$ cat src/rtl/traffic_phase_scheduler.sv
// Timed right-of-way scheduler for a main/side road intersection with a
// pedestrian walk phase and emergency preemption toward road A.
module traffic_phase_scheduler #(
    parameter int CW        = 5,
    parameter int GREEN_MIN = 4,
    parameter int GREEN_MAX = 10,
    parameter int YELLOW_T  = 2,
    parameter int ALLRED_T  = 1,
    parameter int WALK_T    = 3
) (
    input  logic       clk,
    input  logic       rst,
    input  logic       tick,
    input  logic       Ta,
    input  logic       Tb,
    input  logic       ped_req,
    input  logic       emg,
    output logic       Ra,
    output logic       Ya,
    output logic       Ga,
    output logic       Rb,
    output logic       Yb,
    output logic       Gb,
    output logic       walk,
    output logic       ped_ack,
    output logic [2:0] phase
);

    typedef enum logic [2:0] {
        A_GRN = 3'd0,
        A_YEL = 3'd1,
        AR_AB = 3'd2,
        B_GRN = 3'd3,
        B_YEL = 3'd4,
        AR_BA = 3'd5,
        WALK  = 3'd6
    } state_t;

    localparam logic [CW-1:0] CNT_MAX = '1;
    localparam logic [CW-1:0] GMIN    = CW'(GREEN_MIN);
    localparam logic [CW-1:0] GMAX    = CW'(GREEN_MAX);
    localparam logic [CW-1:0] YEL     = CW'(YELLOW_T);
    localparam logic [CW-1:0] ARED    = CW'(ALLRED_T);
    localparam logic [CW-1:0] WLK     = CW'(WALK_T);

    state_t          state_q, state_d;
    logic [CW-1:0]   cnt_q, cnt_d;
    logic            ped_q, ped_d;
    logic            from_a_q, from_a_d;
    logic            ack_q, ack_d;
    logic            walk_entry;

    always_comb begin
        state_d  = state_q;
        from_a_d = from_a_q;
        case (state_q)
            A_GRN: if (cnt_q >= GMIN && (Tb || ped_q) && (!Ta || cnt_q >= GMAX) && !emg)
                       state_d = A_YEL;
            A_YEL: if (cnt_q == YEL) state_d = AR_AB;
            AR_AB: if (cnt_q == ARED) begin
                       if (emg) begin
                           state_d = AR_BA;
                       end else if (ped_q) begin
                           state_d  = WALK;
                           from_a_d = 1'b1;
                       end else begin
                           state_d = B_GRN;
                       end
                   end
            // Emergency cuts side green short immediately; yellow still runs in full.
            B_GRN: if (emg || (cnt_q >= GMIN && !Tb) || (cnt_q >= GMAX && (Ta || ped_q)))
                       state_d = B_YEL;
            B_YEL: if (cnt_q == YEL) state_d = AR_BA;
            AR_BA: if (cnt_q == ARED) begin
                       if (emg) begin
                           state_d = A_GRN;
                       end else if (ped_q) begin
                           state_d  = WALK;
                           from_a_d = 1'b0;
                       end else begin
                           state_d = A_GRN;
                       end
                   end
            WALK:  if (cnt_q == WLK) state_d = (from_a_q && !emg) ? B_GRN : A_GRN;
            default: state_d = A_GRN;
        endcase
    end

    // Entering WALK consumes the pending request even if the button is still held.
    assign walk_entry = (state_d == WALK) && (state_q != WALK);
    assign ped_d      = walk_entry ? 1'b0 : (ped_q | ped_req);
    assign ack_d      = walk_entry;

    always_comb begin
        cnt_d = cnt_q;
        if (state_d != state_q) begin
            cnt_d = '0;
        end else if (tick && cnt_q != CNT_MAX) begin
            cnt_d = cnt_q + 1'b1;
        end
    end

    always_ff @(posedge clk or posedge rst) begin
        if (rst) begin
            state_q  <= A_GRN;
            cnt_q    <= '0;
            ped_q    <= 1'b0;
            from_a_q <= 1'b0;
            ack_q    <= 1'b0;
        end else begin
            state_q  <= state_d;
            cnt_q    <= cnt_d;
            ped_q    <= ped_d;
            from_a_q <= from_a_d;
            ack_q    <= ack_d;
        end
    end

    always_comb begin
        Ra   = 1'b0;
        Ya   = 1'b0;
        Ga   = 1'b0;
        Rb   = 1'b0;
        Yb   = 1'b0;
        Gb   = 1'b0;
        walk = 1'b0;
        case (state_q)
            A_GRN: begin Ga = 1'b1; Rb = 1'b1; end
            A_YEL: begin Ya = 1'b1; Rb = 1'b1; end
            B_GRN: begin Ra = 1'b1; Gb = 1'b1; end
            B_YEL: begin Ra = 1'b1; Yb = 1'b1; end
            WALK:  begin Ra = 1'b1; Rb = 1'b1; walk = 1'b1; end
            default: begin Ra = 1'b1; Rb = 1'b1; end
        endcase
    end

    assign ped_ack = ack_q;
    assign phase   = state_q;

endmodule
$ cat config.mk
export PLATFORM = ihp-sg13g2
export DESIGN_NAME = traffic_phase_scheduler
export DESIGN_NICKNAME = d
export VERILOG_FILES = /design/src/rtl/traffic_phase_scheduler.sv
export SDC_FILE = /design/constraint.sdc
export NUM_CORES = 1
export LEC_CHECK = 0
export ABC_CLOCK_PERIOD_IN_PS = 2600
export BUFFER_PORTS_ARGS = -buffer_cell sg13g2_buf_2
export CAP_MARGIN = 40
export CELL_PAD_IN_SITES_DETAIL_PLACEMENT = 1
export CELL_PAD_IN_SITES_GLOBAL_PLACEMENT = 1
export CORE_ASPECT_RATIO = 1.1
export CORE_MARGIN = 20
export CORE_UTILIZATION = 40
export DETAILED_ROUTE_END_ITERATION = 16
export GPL_ROUTABILITY_DRIVEN = 0
export PLACE_DENSITY = 0.73
export SYNTH_ARGS = -nofsm -noshare
export SYNTH_HDL_FRONTEND = slang
export SYNTH_SLANG_ARGS = --single-unit
$ cat constraint.sdc
create_clock -name clk -period 2.6 [get_ports clk]
set_input_delay 0.26 -clock clk [delete_from_list [all_inputs] [get_ports clk]]
set_output_delay 0.26 -clock clk [all_outputs]
set_load 0.02 [all_outputs]
==> results by group, run 1 <==
Outcome
  • Status: completed

STA
  • Final hold violations: 0
  • Max frequency: 0.679 GHz
  • Max Slew Vio Count: 0
  • TNS Setup: 0 ns
  • Fin crit period: 1.47 ns
  • Worst hold slack: 0.262 ns
  • Pins over their fanout limit: 0
  • Final setup viols: 0
  • Fin crit share: 56.6%
  • Unrepaired setup endpoints after global routing: no
  • Slew margin rel.: between 80% and 90%
  • Clock Skew: 0.00223 ns
  • Measured slew at the worst slew-check pin: 0.290 ns

Power and ir drop
  • PwrDens: between 300 and 400 nW/um^2
  • Design Power: 683 uW
  • Peak VDD IR: 1780 uV
  • Leakage power: 0.132 uW

Finish
  • Cell Count, Final, Fillers Out: 139
  • Syn-to-layout area delta: 0.527%
  • Final Instance Area: 1730 sq um
  • Share of layout cells above drive strength 1: 19.4%
  • # nets final: ~150
  • Most frequent cells in the layout: nor2_1, buf_2, inv_1, dfrbpq_1
  • Commonest non-fill, non-tap cell in the layout: nor2_1
  • Fillcell total: 309
  • # diodes: 0

Die
  • Die width: 103 um
  • Row cnt: 17
  • Total die area: ~11000 sq um
  • IO Count: 18
  • Chip Height: 109 um
  • Core area: 3980 sq um
  • Tap cells: 0
  • Initial Utilization: 43.2%

Setup path
  • Maximum fanout along the worst path: 8
  • Crit. End Element: register
  • R2R depth: 7
  • Crit path from: phase[0]$_DFF_PP0_
  • Slowest cell on crit path: dfrbpq_1
  • Reg2Reg Capture Point: cnt_q[4]$_DFFE_PP0P_
  • R2r startpoint: phase[0]$_DFF_PP0_
  • Startpoint types: register
  • Critical path endpoint: cnt_q[4]$_DFFE_PP0P_
  • Crit path required time: 2.64 ns
  • Crit Path Class: register to register
  • Slowest stage delay, CP: slightly below 0.3 ns
  • Cell mode on critical path: nand3_1
  • Arr. time, crit path: 1.51 ns
  • R2r setup slk: 1.13 ns
  • CP cell instances: buf_1 -> nand2_1 -> nor2_1 -> nand3b_1 -> nand3_1 -> nand3_1 -> a21oi_1

Global route
  • Pin count of the biggest net entering global routing: 9
  • GRT Metal2 Usage: 12.2%
  • First-pass GRT wire length: 5770 um
  • Busiest layer in global routing: Metal2
  • GRT Residual Overflow: 0
  • Metal4 usage: 0%
  • Vias in the first global route: slightly below 900
  • Antenna violations before repair: 0
  • GR Util Metal3: 6.81%
  • GRT Total Usage: 4.59%

Detailed routing
  • Remaining DRCs: 0
  • Metal3 wire len: 1490 um
  • Metal4 Wirelength: 91 um
  • Antenna viol nets, final: 0
  • Via/cell ratio: 6.17
  • WL/cell: approximately 25 um
  • Initial DRT Pass Iterations: 4
  • DRT Wirelength: 3530 um
  • DR vias: roughly 860
  • Metal2 Routed Length: 1940 um
  • Initial DRC Count: 64

Synth
  • Avg Inst Size Synth: between 10 and 15 sq um
  • Synth Instances: 117
  • Number of synthesized register bits: 11
  • Syn Nets: 124
  • Seq/Total Area, Yosys: 31.3%
  • Top FF cell, synth: dfrbpq_1
  • Synthesized area: 1720 sq um
  • YS warnings: 1
  • Yosys cell types: 29

Run
  • Max cap viols: 0

CTS
  • CTS tree: built
  • Total CTS buffers: 3
  • Skew-Pair Late Insertion Delay: 0.16 ns
  • Post-CTS setup buffer count: 0
  • Reg clk slew, reported paths: 0.06 ns
  • Clk buf depth: 2
  • Post-CTS sizing: 0
  • Cts hold-fix bufs: 0
  • TritonCTS Sinks: 11
  • CTS H-tree lvls: 1
  • Root Buffer: buf_2

Hold path
  • Worst min path class: primary input to register

Placed design
  • Hpwl dp: 2940 um
  • Dpl cells: 135
  • Placed Area: 1700 sq um
  • PortBufs: 17
## logic make-up after synthesis
group | count (synthesis) | synth area share [%]
AND/OR/NAND/NOR | 64 | 35.5
buffers and inverters | 19 | 17.4
AO/OA/AOI/OAI | 18 | 11.3
flip-flops | 11 | 31.3
XOR/XNOR | 4 | 3.38
multiplexers | 1 | 1.05
## state kept, by name (all words and copies together), names as in the netlist
| signal | flops |
|---|---|
| ped_q | 1 |
| ped_ack | 1 |
| cnt_q | 5 |
| from_a_q | 1 |
| phase | 3 |
## worst max-delay path: cells and delay by family, from the launching register on
kind	cells	cell delay, ns
AND/OR/NAND/NOR	5	0.78
buffers and inverters	1	0.18
flip-flops	1	0.29
AO/OA/AOI/OAI	1	0.10
## per-layer routing
metal	vias to the layer above	share of wire [%]
Metal4	0	2.6
Metal2	397	55
Metal5	-	0
Metal1	448	-
Metal3	13	42
## stage by stage
step | worst slack, ns | util, %
6_report | 1.13 | 43.5
5_1_grt | 0.920 | 43.5
4_1_cts | 1.11 | 43.5
3_5_place_dp | 1.15 | 42.6
3_3_place_gp | 1.21 | 42.6
2_1_floorplan | 1.34 | -
## synth_stat cells (2+ instances only)
master,n,share of area (%)
a21o_1,2,1.5
a21oi_1,4,2.1
a221oi_1,3,2.5
and4_1,3,2.5
buf_16,4,11
buf_8,2,2.7
dfrbpq_1,11,31
inv_1,13,4.1
nand2_1,7,3.0
nand2b_1,5,2.6
nand3_1,5,2.6
nand3b_1,2,1.5
nand4_1,3,1.9
nor2_1,24,10
nor2b_1,3,1.6
nor3_2,2,1.9
nor4_1,3,1.9
nor4_2,2,2.5
o21ai_1,7,3.7
xnor2_1,3,2.5
## worst min path at each step
stage                              start  depth (start not counted)                   end  slack (ns)
floorplan                ped_q$_DFF_PP0_                          2       ped_q$_DFF_PP0_        0.31
global placement    cnt_q[3]$_DFFE_PP0P_                          2  cnt_q[4]$_DFFE_PP0P_        0.33
detailed placement       ped_q$_DFF_PP0_                          2       ped_q$_DFF_PP0_        0.36
CTS                              ped_req                          3       ped_q$_DFF_PP0_        0.26
global route                     ped_req                          3       ped_q$_DFF_PP0_        0.25
finish                           ped_req                          3       ped_q$_DFF_PP0_        0.26
## cell type report
type	count	area [sq um]	area share [%]
Multi-Input combinational cell	87	882	51.0
Timing Repair Buffer	24	205	11.9
Inverter	13	70.8	4.09
Sequential cell	11	539	31.2
Clock inverter	1	5.44	0.315
Clock buffer	3	27.2	1.57
## power by group
group / internal, uW / total [uW] / switching [uW]
registers: 285 / 322 / 37.3
clock network: 24.2 / 58.4 / 34.1
logic: 121 / 302 / 181
(Power assumes the default switching activity.)
==> inputs of run 2 (changes only) <==
- ABC_AREA: unset -> 1
- ABC_CLOCK_PERIOD_IN_PS: 2600 -> 1500
- CORE_AREA: unset -> 20 20 83 86
- CORE_ASPECT_RATIO: 1.1 -> unset
- CORE_MARGIN: 20 -> unset
- CORE_UTILIZATION: 40 -> unset
- DIE_AREA: unset -> 0 0 103 106
- clock period: 2.6 -> 1.5 ns (I/O delays scaled with it)
==> results by group, run 2 <==
Finish
  • Max reg flops: 5 (unchanged)
  • Most frequent cells in the layout: nand2_1, buf_2, inv_1, nor2_1, nand3_1 (was nor2_1, buf_2, inv_1, dfrbpq_1)
  • Fillcell total: 316 (was 309)
  • # diodes: 0 (unchanged)
  • Syn-to-layout area delta: 13.4% (was 0.527%)
  • Share of layout cells above drive strength 1: 21.5% (was 19.4%)
  • Commonest non-fill, non-tap cell in the layout: nand2_1 (was nor2_1)
  • # nets final: 152 (was 147)
  • Most flops, register: cnt_q (unchanged)

Synth
  • Synth area leaders: dfrbpq_1, nand2_1, nand3_1 (was dfrbpq_1, buf_16, nor2_1)
  • Yosys cell types: 17 (was 29)
  • Post-synth top area cell: dfrbpq_1 (unchanged)
  • YS warnings: 1 (unchanged)
  • Avg Inst Size Synth: 11.9 sq um (was 14.7 sq um)
  • Synthesized area: 1450 sq um (was 1720 sq um)
  • Top post-synthesis cells by count: nand2_1, inv_1, nor2_1 (was nor2_1, inv_1, dfrbpq_1)
  • Number of synthesized register bits: 11 (unchanged)
  • Synth Instances: 122 (was 117)
  • Most common cell in the netlist: nand2_1 (was nor2_1)
  • Top FF cell, synth: dfrbpq_1 (unchanged)
  • Seq/Total Area, Yosys: 37.2% (was 31.3%)
  • Synth top area share: 37.2% (was 31.3%)
  • Syn Nets: 129 (was 124)

CTS
  • Post-CTS setup buffer count: 0 (unchanged)
  • Skew-Pair Late Insertion Delay: 0.17 ns (was 0.16 ns)
  • Root Buffer: buf_2 (unchanged)
  • Post-CTS sizing: 0 (unchanged)
  • CTS H-tree lvls: 1 (unchanged)
  • CTS tree: built (unchanged)
  • Clk buf depth: 2 (unchanged)
  • Reg clk slew, reported paths: 0.07 ns (was 0.06 ns)
  • Total CTS buffers: 3 (unchanged)
  • Cts hold-fix bufs: 0 (unchanged)
  • TritonCTS Sinks: 11 (unchanged)

Detailed routing
  • Initial DRT Pass Iterations: 4 (unchanged)
  • Remaining DRCs: 0 (unchanged)
  • Metal4 Wirelength: 27 um (was 91 um)
  • Via/cell ratio: 5.51 (was 6.17)
  • WL/cell: 22.2 um (was 25.4 um)
  • Antenna viol nets, final: 0 (unchanged)
  • Metal2 Routed Length: 1770 um (was 1940 um)
  • DR vias: 794 (was 858)
  • DRT Wirelength: 3190 um (was 3530 um)
  • Initial DRC Count: 39 (was 64)
  • Metal3 wire len: 1400 um (was 1490 um)

Die
  • IO Count: 18 (unchanged)
  • Tap cells: 0 (unchanged)
  • Initial Utilization: 38.4% (was 43.2%)
  • Row cnt: 16 (was 17)
  • Total die area: 10900 sq um (was 11200 sq um)
  • Core area: 3770 sq um (was 3980 sq um)
  • Chip Height: 106 um (was 109 um)
  • Die width: 103 um (about the same)

Global route
  • GRT Total Usage: 4.26% (was 4.59%)
  • Vias in the first global route: 871 (was 887)
  • GRT Residual Overflow: 0 (unchanged)
  • Antenna violations before repair: 0 (unchanged)
  • First-pass GRT wire length: 5190 um (was 5770 um)
  • Pin count of the biggest net entering global routing: 8 (was 9)

Hold path
  • Hold depth: 3 (unchanged)
  • Worst min path class: primary input to register (unchanged)

Setup path
  • Crit. End Element: register (unchanged)
  • Slowest cell on crit path: dfrbpq_1 (unchanged)
  • Startpoint types: register (unchanged)
  • CP delay by family, top: simple AND/OR/NAND/NOR gates (unchanged)
  • Critical path depth in cells: 9 (was 7)
  • Maximum fanout along the worst path: 6 (was 8)
  • CP cell instances: nor2_2 -> nand2_2 -> o21ai_1 -> nand2_1 -> nor2_2 -> nand3_1 -> nand2_1 -> nand2_2 -> nor2b_1 (was buf_1 -> nand2_1 -> nor2_1 -> nand3b_1 -> nand3_1 -> nand3_1 -> a21oi_1)
  • Slowest stage delay, CP: 0.23 ns (was 0.29 ns)
  • Crit path required time: 1.54 ns (was 2.64 ns)
  • Arr. time, crit path: 1.35 ns (was 1.51 ns)
  • WP buf/inv: 0 (was 1)
  • Crit Path Class: register to register (unchanged)
  • R2R depth: 9 (was 7)

STA
  • Max frequency: 0.766 GHz (was 0.679 GHz)
  • Final hold violations: 0 (unchanged)
  • Slew margin rel.: 89.5% (was 88.4%)
  • Fin crit share: 87.0% (was 56.6%)
  • Measured slew at the worst slew-check pin: 0.264 ns (was 0.290 ns)
  • Max Slew Vio Count: 0 (unchanged)
  • Fin crit period: 1.30 ns (was 1.47 ns)
  • Final setup viols: 0 (unchanged)
  • Unrepaired setup endpoints after global routing: no (unchanged)
  • TNS Setup: 0 ns (unchanged)
  • Clock Skew: 0.00207 ns (was 0.00223 ns)
  • Pins over their fanout limit: 0 (unchanged)

Run
  • Max cap viols: 0 (unchanged)

Power and ir drop
  • Leakage power: 0.120 uW (was 0.132 uW)
  • PwrDens: 672 nW/um^2 (was 395 nW/um^2)
  • Peak VDD IR: 11200 uV (was 1780 uV)
  • Design Power: 1110 uW (was 683 uW)

Placed design
  • Hpwl dp: 2690 um (was 2940 um)
  • PortBufs: 17 (unchanged)

Outcome
  • Status: completed (unchanged)
run 2: cell count changes after synthesis, sizes merged, moves of 5 or more:
cell,delta
nand3,+8
nor4,-5
buf,-6
nand2b,-5
nand2,+27
nor2,-6
inv,+6
nor2b,+6
run 2: logic make-up after synthesis:
| family | count (synthesis) | synth area share, % |
|---|---|---|
| simple gates | 81 | 47.2 |
| compound gates | 8 | 5.26 |
| xor+xnor | 3 | 3.00 |
| buf+inv | 19 | 7.38 |
| flops | 11 | 37.2 |
run 2: area by class of cell:
type                    instances  area [sq um]  share of cell area [%]
clock buffers                   3          27.2                    1.66
clock inverters                 1          5.44                   0.331
inverters                      19           107                    6.51
multi-input cells              92           804                    48.9
flip-flops and latches         11           539                    32.8
repair buffers                 18           161                    9.82
run 2: report_power, final:
group / switching (uW) / internal (uW) / total (uW)
logic: 302 / 167 / 469
registers: 47.9 / 482 / 530
clock network: 64.1 / 42.1 / 106
run 2: per-layer routing:
layer	share of wire [%]	vias up	GRT usage, %
Metal1	-	431	-
Metal2	55	356	11.6
Metal3	44	7	6.22
Metal4	0.85	0	0
Metal5	0	-	0
run 2: final timing paths:
kind / start / to / slack [ns]
setup / recovery: cnt_q[4]$_DFFE_PP0P_ / cnt_q[0]$_DFFE_PP0P_ / 0.20
hold / removal: ped_req / ped_q$_DFF_PP0_ / 0.14
setup reg to reg: cnt_q[4]$_DFFE_PP0P_ / cnt_q[0]$_DFFE_PP0P_ / 0.20
hold reg to reg: from_a_q$_DFFE_PP0P_ / from_a_q$_DFFE_PP0P_ / 0.31
max in group asynchronous: rst / cnt_q[4]$_DFFE_PP0P_ / 0.97
min in group asynchronous: rst / from_a_q$_DFFE_PP0P_ / 0.27
run 2: stage by stage:
step           hold WS (ns)  utilization (%)  worst slack, ns  cell area, sq um  std cells
6_report              0.142             43.6            0.195              1640        144
5_1_grt               0.138             43.6           0.0621              1640        144
4_1_cts               0.142             43.6            0.188              1640        144
3_5_place_dp          0.299             42.7            0.228              1610        140
3_3_place_gp          0.280             42.7            0.238              1610        140
2_1_floorplan         0.253                -            0.226              1450        122
run 2: tightest hold or removal path: stages:
cell	delay, ns
buf_2	0.06
inv_1	0.03
a21oi_1	0.05
==> inputs of run 3 (changes only) <==
--- a/config.mk
+++ b/config.mk
@@ -6,15 +6,15 @@
 export NUM_CORES = 1
 export LEC_CHECK = 0
-export ABC_AREA = 1
-export ABC_CLOCK_PERIOD_IN_PS = 1500
+export ABC_CLOCK_PERIOD_IN_PS = 1090
 export BUFFER_PORTS_ARGS = -buffer_cell sg13g2_buf_2
 export CAP_MARGIN = 40
 export CELL_PAD_IN_SITES_DETAIL_PLACEMENT = 1
 export CELL_PAD_IN_SITES_GLOBAL_PLACEMENT = 1
-export CORE_AREA = 20 20 83 86
+export CORE_ASPECT_RATIO = 1.1
+export CORE_MARGIN = 20
+export CORE_UTILIZATION = 40
 export DETAILED_ROUTE_END_ITERATION = 16
-export DIE_AREA = 0 0 103 106
 export GPL_ROUTABILITY_DRIVEN = 0
-export PLACE_DENSITY = 0.73
+export PLACE_DENSITY = 0.76
 export SYNTH_ARGS = -nofsm -noshare
 export SYNTH_HDL_FRONTEND = slang
==> constraint.sdc (replaced) <==
create_clock -name clk -period 1.09 [get_ports clk]
set_input_delay 0.218 -clock clk [delete_from_list [all_inputs] [get_ports clk]]
set_output_delay 0.218 -clock clk [all_outputs]
set_load 0.02 [all_outputs]
==> results by group, run 3 (same netlist as run 1, synthesis figures left out) <==
Finish
  • Most flops, register: cnt_q (unchanged)
  • # diodes: 0 (unchanged)
  • Syn-to-layout area delta: 27.8% (was 13.4%)
  • Commonest non-fill, non-tap cell in the layout: buf_1 (was nand2_1)
  • Most frequent cells in the layout: buf_1, buf_2, nor2_1, inv_1 (was nand2_1, buf_2, inv_1, nor2_1, nand3_1)
  • Final Instance Area: 2200 sq um (was 1640 sq um)
  • # nets final: 195 (was 152)
  • Fillcell total: 310 (was 316)
  • Share of layout cells above drive strength 1: 30.5% (was 21.5%)
  • Multi-input gate area: 953 sq um (was 804 sq um)
  • Max reg flops: 5 (unchanged)
  • Storage element area: 552 sq um (was 539 sq um)
  • Finished Core Util: 55.3% (was 43.6%)

Global route
  • First-pass GRT wire length: 6670 um (was 5190 um)
  • Pin count of the biggest net entering global routing: 9 (was 8)
  • Antenna violations before repair: 0 (unchanged)
  • GRT Metal2 Usage: 14.8% (was 11.6%)
  • GR Util Metal3: 7.45% (was 6.22%)
  • Metal4 usage: 0% (unchanged)
  • GRT Residual Overflow: 0 (unchanged)
  • Vias in the first global route: 1055 (was 871)
  • GRT Total Usage: 5.33% (was 4.26%)
  • Busiest layer in global routing: Metal2 (unchanged)

Power and ir drop
  • Design Power: 1960 uW (was 1110 uW)
  • PwrDens: 889 nW/um^2 (was 672 nW/um^2)
  • Clock power frac: 7.4% (was 9.6%)
  • Share of power burned in registers: 39.9% (was 48.0%)
  • Leakage power: 0.0999 uW (was 0.120 uW)
  • Gate power share: 52.7% (was 42.4%)
  • Cell Int Power: 1220 uW (was 691 uW)
  • Peak VDD IR: 5900 uV (was 11200 uV)
  • Switching Fraction: 37.7% (was 37.4%)
  • NetSw: 737 uW (was 414 uW)

Outcome
  • Status: finished with violations (was completed)
  • Failing checks: negative setup slack

Detailed routing
  • Initial DRC Count: 90 (was 39)
  • WL/cell: 23.9 um (was 22.2 um)
  • Remaining DRCs: 0 (unchanged)
  • Antenna viol nets, final: 0 (unchanged)
  • DR vias: 1053 (was 794)
  • Via/cell ratio: 5.63 (was 5.51)
  • Initial DRT Pass Iterations: 4 (unchanged)
  • DRT Wirelength: 4470 um (was 3190 um)

STA
  • Slew margin rel.: 92.0% (was 89.5%)
  • TNS Setup: -1.18 ns (was 0 ns)
  • Pins over their fanout limit: 0 (unchanged)
  • Max frequency: 0.797 GHz (was 0.766 GHz)
  • Measured slew at the worst slew-check pin: 0.202 ns (was 0.264 ns)
  • Final worst slack: -0.165 ns (was 0.195 ns)
  • Final setup viols: 9 (was 0)
  • Fin crit period: 1.26 ns (was 1.30 ns)
  • Max Slew Vio Count: 0 (unchanged)
  • Fin crit share: 115% (was 87.0%)
  • Final hold violations: 0 (unchanged)
  • Unrepaired setup endpoints after global routing: yes (was no)
  • Clock Skew: 0.00958 ns (was 0.00207 ns)

CTS
  • Reg clk slew, reported paths: 0.07 ns (about the same)
  • Skew-Pair Late Insertion Delay: 0.17 ns (about the same)
  • Root Buffer: buf_2 (unchanged)
  • CTS H-tree lvls: 1 (unchanged)
  • TritonCTS Sinks: 11 (unchanged)
  • Total CTS buffers: 3 (unchanged)
  • CTS tree: built (unchanged)
  • Clk buf depth: 2 (unchanged)
  • Cts hold-fix bufs: 0 (unchanged)

Die
  • Chip Height: 109 um (was 106 um)
  • Initial Utilization: 43.2% (was 38.4%)
  • IO Count: 18 (unchanged)
  • Core area: 3980 sq um (was 3770 sq um)
  • Tap cells: 0 (unchanged)
  • Die width: 103 um (about the same)
  • Row cnt: 17 (was 16)
  • Total die area: 11200 sq um (was 10900 sq um)

Placed design
  • Placed Area: 2010 sq um (was 1610 sq um)
  • Hpwl dp: 3370 um (was 2690 um)
  • Worst slack, placed: -0.144 ns (was 0.228 ns)
  • PortBufs: 17 (unchanged)

Setup path
  • Crit. End Element: register (unchanged)
  • Crit Path Class: register to register (unchanged)
  • Crit path required time: 1.14 ns (was 1.54 ns)
  • Startpoint types: register (unchanged)
  • Maximum fanout along the worst path: 7 (was 6)
  • Arr. time, crit path: 1.30 ns (was 1.35 ns)

Run
  • Max cap viols: 0 (unchanged)

Hold path
  • Worst min path class: primary input to register (unchanged)
[run 3: cell types whose count changed in the layout (fill, tap and decap cells not counted), moves of 5 or more]
cell / previous run / this run
nor2_1: 14 / 20
inv_1: 18 / 13
nand3_1: 13 / 5
nand2b_1: 0 / 5
dfrbpq_2: 0 / 7
dfrbpq_1: 11 / 4
buf_1: 1 / 46
nand2_1: 30 / 5
nor2b_1: 9 / 2
buf_2: 20 / 27
[run 3: area by class of cell]
class	instances	area share, %
multi-input cells	87	43.3
inverters	13	3.30
clock buffers	3	1.24
repair buffers	72	26.8
flip-flops and latches	11	25.1
clock inverters	1	0.248
[run 3: layer usage]
metal   vias up  routed length, um
Metal1      548                  -
Metal3       21               1730
Metal2      484               2630
Metal4        0                104
Metal5        -                  0
[run 3: through the flow]
step	std cells	hold slack (ns)
2_1_floorplan	117	0.307
3_3_place_gp	172	0.339
3_5_place_dp	172	0.355
4_1_cts	185	0.214
5_1_grt	187	0.216
6_report	187	0.222
[run 3: timing repair]
action	CTS	global route
pin swaps	12	23
setup buffers	9	12
gates resized for setup	9	12
setup endpoints to repair	13	17
[run 3: worst max-delay path, stage by stage, from the launching register on]
cell      delay, ns
dfrbpq_2       0.24
nor4_2         0.18
mux2_1         0.20
nand4_1        0.08
a21o_1         0.14
nand3_1        0.13
buf_4          0.12
nor2_1         0.05
[run 3: power by group through the flow]
stage / clock network, uW / logic (uW) / registers [uW]
final: 144 / 1030 / 781
after global routing: 162 / 1120 / 793
after CTS: 149 / 1000 / 780
after detailed placement: 0 / 891 / 787
after global placement: 0 / 843 / 786
after floorplan: 0 / 651 / 775
[run 3: final timing paths]
check                                     startpoint                    to  slack [ns]  cells after the start
worst max-delay path            cnt_q[3]$_DFFE_PP0P_  cnt_q[3]$_DFFE_PP0P_       -0.17                      7
min in group asynchronous                        rst    phase[1]$_DFF_PP0_        0.37                      2
worst max register to register  cnt_q[3]$_DFFE_PP0P_  cnt_q[3]$_DFFE_PP0P_       -0.17                      7
worst min-delay path                         ped_req       ped_q$_DFF_PP0_        0.22                      3
worst min register to register       ped_q$_DFF_PP0_       ped_q$_DFF_PP0_        0.38                      2
max in group asynchronous                        rst  cnt_q[2]$_DFFE_PP0P_        0.53                      3
